==> src/rtl/ascon_out_framer.sv <==
// ascon_out_framer: consumer side of the Ascon core output interface.
// Collects bdo words into a segment buffer and emits a framed 32-bit stream:
// one header word {op[3:0], flags[3:0], len[23:0]} followed by the data words.
// Tag verification results are emitted as a single word {4'hF, 3'b000, auth, 24'h0}.
//
// Ports:
//   clk, rst                     clock, synchronous active-high reset
//   bdo, bdo_valid, bdo_ready    output data word from the core (handshake)
//   bdo_type, bdo_eot            word type and end-of-segment marker
//   auth, auth_valid, auth_ready tag verification result (handshake)
//   out_data, out_valid, out_ready framed output stream to the sink
module ascon_out_framer #(
  parameter int unsigned CCW   = 32,
  parameter int unsigned DEPTH = 8
) (
  input  logic           clk,
  input  logic           rst,
  input  logic [CCW-1:0] bdo,
  input  logic           bdo_valid,
  output logic           bdo_ready,
  input  logic [3:0]     bdo_type,
  input  logic           bdo_eot,
  input  logic           auth,
  input  logic           auth_valid,
  output logic           auth_ready,
  output logic [31:0]    out_data,
  output logic           out_valid,
  input  logic           out_ready
);

  localparam int unsigned AW = $clog2(DEPTH);
  localparam int unsigned CW = AW + 1;
  localparam logic [CW-1:0] LastIdx = CW'(DEPTH - 1);
  localparam logic [CW-1:0] CntOne  = CW'(1);

  typedef enum logic [1:0] {StCollect, StAuth, StHdr, StDrain} state_e;

  state_e          state_q, state_d;
  logic [CW-1:0]   cnt_q, cnt_d;
  logic [AW-1:0]   rd_q, rd_d;
  logic [3:0]      type_q, type_d;
  logic            eot_q, eot_d;    // header flags[0]: closed by eot
  logic            seg_q, seg_d;    // a closed segment awaits its header
  logic            auth_q, auth_d;
  logic            run_q;           // holds input readies low for one cycle after reset
  // A word of a different type closes the current segment; it is parked here
  // so it is never dropped, then seeds the next segment.
  logic            pend_q, pend_d;
  logic [CCW-1:0]  pend_data_q, pend_data_d;
  logic [3:0]      pend_type_q, pend_type_d;
  logic            pend_eot_q, pend_eot_d;

  logic [CCW-1:0]  mem [DEPTH];
  logic            wr_en;
  logic [AW-1:0]   wr_addr;
  logic [CCW-1:0]  wr_data;
  logic            closed;

  always_comb begin
    state_d     = state_q;
    cnt_d       = cnt_q;
    rd_d        = rd_q;
    type_d      = type_q;
    eot_d       = eot_q;
    seg_d       = seg_q;
    auth_d      = auth_q;
    pend_d      = pend_q;
    pend_data_d = pend_data_q;
    pend_type_d = pend_type_q;
    pend_eot_d  = pend_eot_q;
    bdo_ready   = 1'b0;
    auth_ready  = 1'b0;
    out_valid   = 1'b0;
    out_data    = '0;
    wr_en       = 1'b0;
    wr_addr     = cnt_q[AW-1:0];
    wr_data     = bdo;
    closed      = 1'b0;

    unique case (state_q)
      StCollect: begin
        bdo_ready  = run_q;
        auth_ready = run_q && (cnt_q == '0);
        if (auth_valid && auth_ready) begin
          auth_d  = auth;
          state_d = StAuth;
        end
        if (bdo_valid && bdo_ready) begin
          if ((cnt_q != '0) && (bdo_type != type_q)) begin
            pend_d      = 1'b1;
            pend_data_d = bdo;
            pend_type_d = bdo_type;
            pend_eot_d  = bdo_eot;
            eot_d       = 1'b0;
            closed      = 1'b1;
          end else begin
            wr_en = 1'b1;
            cnt_d = cnt_q + CntOne;
            if (cnt_q == '0) type_d = bdo_type;
            if (bdo_eot) begin
              eot_d  = 1'b1;
              closed = 1'b1;
            end else if (cnt_q == LastIdx) begin
              eot_d  = 1'b0;
              closed = 1'b1;
            end
          end
        end
        // An auth accepted together with a closing word is emitted first.
        if (closed) begin
          seg_d = 1'b1;
          if (state_d != StAuth) state_d = StHdr;
        end
      end
      StAuth: begin
        out_valid = 1'b1;
        out_data  = {4'hF, 3'b000, auth_q, 24'h000000};
        if (out_ready) state_d = seg_q ? StHdr : StCollect;
      end
      StHdr: begin
        out_valid = 1'b1;
        out_data  = {type_q, 3'b000, eot_q, 24'({cnt_q, 2'b00})};
        if (out_ready) begin
          rd_d    = '0;
          seg_d   = 1'b0;
          state_d = StDrain;
        end
      end
      StDrain: begin
        out_valid = 1'b1;
        out_data  = mem[rd_q];
        if (out_ready) begin
          if ({1'b0, rd_q} == cnt_q - CntOne) begin
            cnt_d   = '0;
            state_d = StCollect;
            if (pend_q) begin
              pend_d  = 1'b0;
              wr_en   = 1'b1;
              wr_addr = '0;
              wr_data = pend_data_q;
              cnt_d   = CntOne;
              type_d  = pend_type_q;
              if (pend_eot_q) begin
                eot_d   = 1'b1;
                seg_d   = 1'b1;
                state_d = StHdr;
              end
            end
          end else begin
            rd_d = rd_q + 1'b1;
          end
        end
      end
      default: state_d = StCollect;
    endcase
  end

  always_ff @(posedge clk) begin
    if (rst) begin
      state_q     <= StCollect;
      cnt_q       <= '0;
      rd_q        <= '0;
      type_q      <= '0;
      eot_q       <= 1'b0;
      seg_q       <= 1'b0;
      auth_q      <= 1'b0;
      run_q       <= 1'b0;
      pend_q      <= 1'b0;
      pend_data_q <= '0;
      pend_type_q <= '0;
      pend_eot_q  <= 1'b0;
    end else begin
      state_q     <= state_d;
      cnt_q       <= cnt_d;
      rd_q        <= rd_d;
      type_q      <= type_d;
      eot_q       <= eot_d;
      seg_q       <= seg_d;
      auth_q      <= auth_d;
      run_q       <= 1'b1;
      pend_q      <= pend_d;
      pend_data_q <= pend_data_d;
      pend_type_q <= pend_type_d;
      pend_eot_q  <= pend_eot_d;
    end
  end

  // Buffer contents need no reset; cnt_q defines what is valid.
  always_ff @(posedge clk) begin
    if (wr_en) mem[wr_addr] <= wr_data;
  end

endmodule

==> config.mk <==
export PLATFORM = asap7
export DESIGN_NAME = ascon_out_framer
export DESIGN_NICKNAME = d
export VERILOG_FILES = /design/src/rtl/ascon_out_framer.sv
export SDC_FILE = /design/constraint.sdc
export NUM_CORES = 1
export LEC_CHECK = 0
export BUFFER_PORTS_ARGS = -buffer_cell BUFx4_ASAP7_75t_R
export CAP_MARGIN = 25
export CORE_MARGIN = 1.5
export CORE_UTILIZATION = 30
export CORNER = TC
export CTS_CLUSTER_DIAMETER = 8
export DETAILED_ROUTE_END_ITERATION = 6
export PLACE_DENSITY = 0.45
export SLEW_MARGIN = 20
export SYNTH_ARGS = -nofsm -noshare
export SYNTH_HDL_FRONTEND = slang
export SYNTH_SLANG_ARGS = --single-unit
==> constraint.sdc <==
# times in ps, capacitances in fF
create_clock -name clk -period 320 [get_ports clk]
set_input_delay 48 -clock clk [delete_from_list [all_inputs] [get_ports clk]]
set_output_delay 48 -clock clk [all_outputs]
set_load 0.5 [all_outputs]
# Word-level counts from Yosys, hierarchy flattened
# Memory sizes are Yosys's and may differ from the RTL's. A register that Yosys moved wholly into a read port is not among the register bits.
# Index checks and enable logic that the tools add are counted.
# op_classes
eq_ne	20
div_mod_pow	0
n_reduce_logical	20
order_cmp	0
n_mul	0
shift	0
addsub	3
n_bitwise	0
mux	74
# op_table
op	n
$mux W32	4
$pmux W32 S3	1
$mux W4	10
$mux W1	31
$mux W3	9
$ne A2 B2 Y1 const B	12
$mux W2	11
$reduce_and A7 Y1	3
$pmux W4 S2	2
$reduce_and A5 Y1	2
$pmux W2 S4	1
$reduce_and A4 Y1	2
$pmux W1 S2	3
$pmux W3 S2	1
$add A4 B1 Y4 const B	1
$eq A2 B2 Y1 const B	2
$eq A3 B4 Y1	1
$eq A4 B3 Y1 const B	1
$logic_and A1 B1 Y1	4
$logic_not A4 Y1	1
$ne A4 B4 Y1	1
$ne A4 B4 Y1 const B	1
$reduce_bool A2 Y1	2
$reduce_bool A4 Y1	1
10 further kinds	10
# word_totals
memories	1
mem_bits_rw	256
register_bits	55
rom_bits	0
output_inout_bits	35
latchBits	0
# memory_table
name	depth	word_bits	read_ports	rd_ports_with_merged_regs	write_ports	line	rtl
mem	8	32	1	1	1	53	logic [CCW-1:0] mem [DEPTH];

# Depth between registers and ports, before layout
# depth
ltp_word	9
depth_mapped	8
mapped_depth_nobuf	6

# Worst setup path before layout
# Ideal clock, no wire load.
# synth_path
kind	reg-to-reg
startpoint	register cnt_q[1]
endpoint	register type_q[0]
period_less_slack_ps	304.3
slack_ps	15.7
required_ps	299.0
stages_incl_launch_ff	9
t_arrival_ps	283.3
path_buffers	2
cell_sequence	DFFHQNx1 BUFx6f OR3x1 OA21x2 OA211x2 AO21x2 BUFx6f OR5x1 OAI21x1
# synth_between
elab_chain_len	4
word_cells_on_any_way	9
cone_classes	add/sub: 1; eq/ne: 4; reduce/logical: 4
# synth_rtl
element	line	rtl
start: declaration	39	logic [CW-1:0] cnt_q, cnt_d;
start signal: assignment	174	cnt_q <= cnt_d;
$sub A4 B1 Y4 / $reduce_bool A4 Y1 (equally long branches)	133, 89	
$eq A3 B4 Y1 / $logic_and A1 B1 Y1 (equally long branches)	133, 89	
$ne A2 B2 Y1 (no source line)	--	
$reduce_and A7 Y1 (no source line) (*)	--	
end signal: assignment	176	type_q <= type_d;
end: declaration	41	logic [3:0] type_q, type_d;
# Every way passes the cells marked *; elsewhere a longest branch is shown, timed or not.
# A chain may end at the register's enable or synchronous reset.

==> metrics.md <==
| Metric | Value |
|---|---|
| Most numerous cell in the Yosys netlist | `DFFHQNx1` |
| Largest net degree at the start of global routing | `39` |
| Hpwl dp | `3.387 mm` |
| Placed Cells | `2032` |
| CTS Sinks | `314` |
| Cell variety after synth | `35` |
| Worst r2r path cells | `9` |
| Reg clk slew, reported paths | `16 ps` |
| Wire per inst | `2.680 um` |
| Root Buffer Master | `BUFx8` |
| Depth of the CTS H-tree | `1` |
| Initial core utilization | `30.15%` |
| Die Ht | `30.12 um` |
| Post-synthesis sequential area ratio | `41.50%` |
| Global-route wire length before repair | `8.052 mm` |
| # IOs | `78` |
| Starting DRT DRC Count | `328` |
| Final Critical Period | `435.6 ps` |
| Total gr overflow | `0` |
| Power Density | `16580 nW/um2` |
| Xor/xnor share of the synthesized area | `0.5352%` |
| Clk_skew | `16.55 ps` |
| Worst Path Arrival | `388 ps` |
| Setup-failing EPs final | `250` |
| Slew Limit Fails | `0` |
| Area contributors post-synth | `DFFHQNx1, NAND2x1, OA211x2` |
| Tot GR Track Use | `6.964%` |
| CP Capture Point | `out_data[11]` |
| Row Count | `100` |
| Syn_nets | `1801` |
| Static Leakage | `0.3322 uW` |
| Simple logic cell fraction of the synthesized area | `20.89%` |
| Tot Pwr | `4651 uW` |
| Vias in the first global route | `14080` |
| Vias per inst | `7.275` |
| Compound-cell area share of the yosys netlist | `26.87%` |
| Most used DFF post-synth | `DFFHQNx1` |
| Number of synthesis warnings | `1` |
| RR Endpoint | `mem[4][15]$_DFFE_PP_` |
| DRC viols | `0` |
| Peak VDD IR | `6644 uV` |
| Crit. End Element | `output port` |
| Adder-cell share of the synthesized area | `0%` |
| Violated checks | `negative setup slack` |
| Slew @ Worst Pin | `114.8 ps` |
| DR vias | `16410` |
| Syn_area_per_cell | `0.1255 um2` |
| Worst endpoint required time | `272 ps` |
| Max_cap viols | `0` |
| Share of cells above drive strength 1 | `47.55%` |
| Nets | `2024` |
| Core Box Area | `731.9 um2` |
| Peak fanout along the critical path | `24` |
| CP Launch Type | `register` |
| HP Class | `input port to register` |
| RSZ-0062 raised after global routing | `true` |
| Flop-to-flop setup slack | `-34 ps` |
| Synth cell count leaders | `DFFHQNx1, NAND2x1, INVx1` |
| Setup ws final | `-115.6 ps` |
| Buffers on Ports | `77` |
| Cts bufs inserted | `29` |
| Peak Freq | `2.296 GHz` |
| Die area | `907.2 um2` |
| FFs w/ async S/R, synth | `0%` |
| Final core occ | `38.33%` |
| CTS tree | `built` |
| Status | `finished with violations` |
| Syn-to-layout area delta | `27.14%` |
| Final Cycle Share | `136.1%` |
| # diodes | `0` |
| Largest area contributor in the netlist | `DFFHQNx1` |
| R2r startpoint | `cnt_q[0]$_SDFFE_PP0P_` |
| Largest family of logic cells by synthesized area | `compound AO/OA/AOI/OAI gates` |
| Pre-CTS setup slack | `-11.82 ps` |
| Post-synthesis cell area | `220.7 um2` |
| Max-Slew Margin vs Limit | `64.11%` |
| Mapped Cells | `1758` |
| Final hold vios | `0` |
| Crit Path Category | `register to output port` |
| Die W | `30.12 um` |
| Final GP Congestion | `0.5412` |
| 1st-pass router iterations | `4` |
| Hold Slack | `3.911 ps` |
| Share of the synthesized area in the top cell type | `41.50%` |
| Drt total wl | `6.044 mm` |
| Routed Antenna Nets | `0` |
| Clock buffer depth | `3` |
| Clock Latency Late Sink | `109 ps` |
| Seq cells post-synth | `314` |
| Layout Cells excl Fill | `2255` |
-- metal layers --
layer	global-route usage, %	part of all wire [%]	wire length (um)
M2	17.91	45	2740
M3	13.67	46	2807
M4	1.204	6.0	362
M5	1.074	2.2	133
M6	0	0	0
M7	0	0	0
-- per-stage QoR --
step | setup TNS (ps) | cell area [um2]
after global routing | -9753 | 280.5
final | -7375 | 280.5
after CTS | -3967 | 260.4
after global placement | -674.7 | 235.8
after detailed placement | -732.2 | 235.8
after floorplan | 0 | 220.7
-- layout make-up --
class | count | area, um2
fillers | 3504 | 451.4
repair buffers | 360 | 45.34
clock inverters | 14 | 3.470
inverters | 185 | 8.121
well taps | 251 | 7.319
multi-input cells | 1091 | 113.7
clock buffers | 40 | 10.98
flip-flops and latches | 314 | 91.62
-- state kept, by name (all words and copies together), names as in the netlist, named ones only --
signal       flops
cnt_q            4
pend_q           1
seg_q            1
auth_q           1
rd_q             3
state_q          2
run_q            1
pend_eot_q       1
mem            256
pend_type_q      4
type_q           4
eot_q            1
pend_data_q     32
-- repair_timing --
item,in CTS,in global routing
setup buffers,12,23
endpoints found under the hold margin,277,18
gates cloned,7,35
endpoints found under the setup margin,75,273
hold buffers,85,8
resized for setup,46,219
pin swaps,13,21
-- cells in the final DEF, fill, tap and decap left out, types with 4 or more instances in the layout --
cell	synthesis	final
AND2x2	15	14
AND3x1	11	9
AO21x1	127	127
AO21x2	32	33
AO32x1	34	34
BUFx12f	1	42
BUFx16f	0	33
BUFx2	120	99
BUFx24	0	6
BUFx3	26	57
BUFx4	0	84
BUFx4f	2	13
BUFx6f	20	61
BUFx8	0	4
DFFHQNx1	314	312
INVx1	185	183
NAND2x1	311	201
NAND2x2	1	111
NOR2x1	94	92
OA211x2	173	173
OA21x2	180	180
OAI21x1	9	9
OR2x2	8	7
OR3x1	56	55
OR4x1	8	6
OR5x1	4	4
XOR2x1	4	4
-- report_power, final --
part           switching, uW  internal [uW]
Sequential               222           1710
Clock                    549            760
Combinational            576            837
-- cell families after synthesis --
family,count (synthesis)
flops,314
xor+xnor,7
buf+inv,354
compound gates,564
simple gates,519
-- critical path, stage by stage (launching register included) --
cell and delay (ps):
DFFHQNx3 85, BUFx6f 32, BUFx12f 24, OA211x2 43
OR3x1 30, OA211x2 36, BUFx4 26
-- worst min path at each step --
stage	start	end	slack, ps	cells past startpoint
2_1_floorplan	mem[0][0]$_DFFE_PP_	mem[0][0]$_DFFE_PP_	64	2
3_3_place_gp	mem[3][2]$_DFFE_PP_	mem[3][2]$_DFFE_PP_	65	2
3_5_place_dp	mem[0][1]$_DFFE_PP_	mem[0][1]$_DFFE_PP_	65	2
4_1_cts	bdo[22]	pend_data_q[22]$_SDFFE_PP0P_	0.09	3
5_1_grt	bdo_eot	pend_eot_q$_SDFFE_PP0P_	0.3	3
6_report	bdo[28]	mem[1][28]$_DFFE_PP_	4	3
No activity file was read; power rests on OpenSTA's default activity.
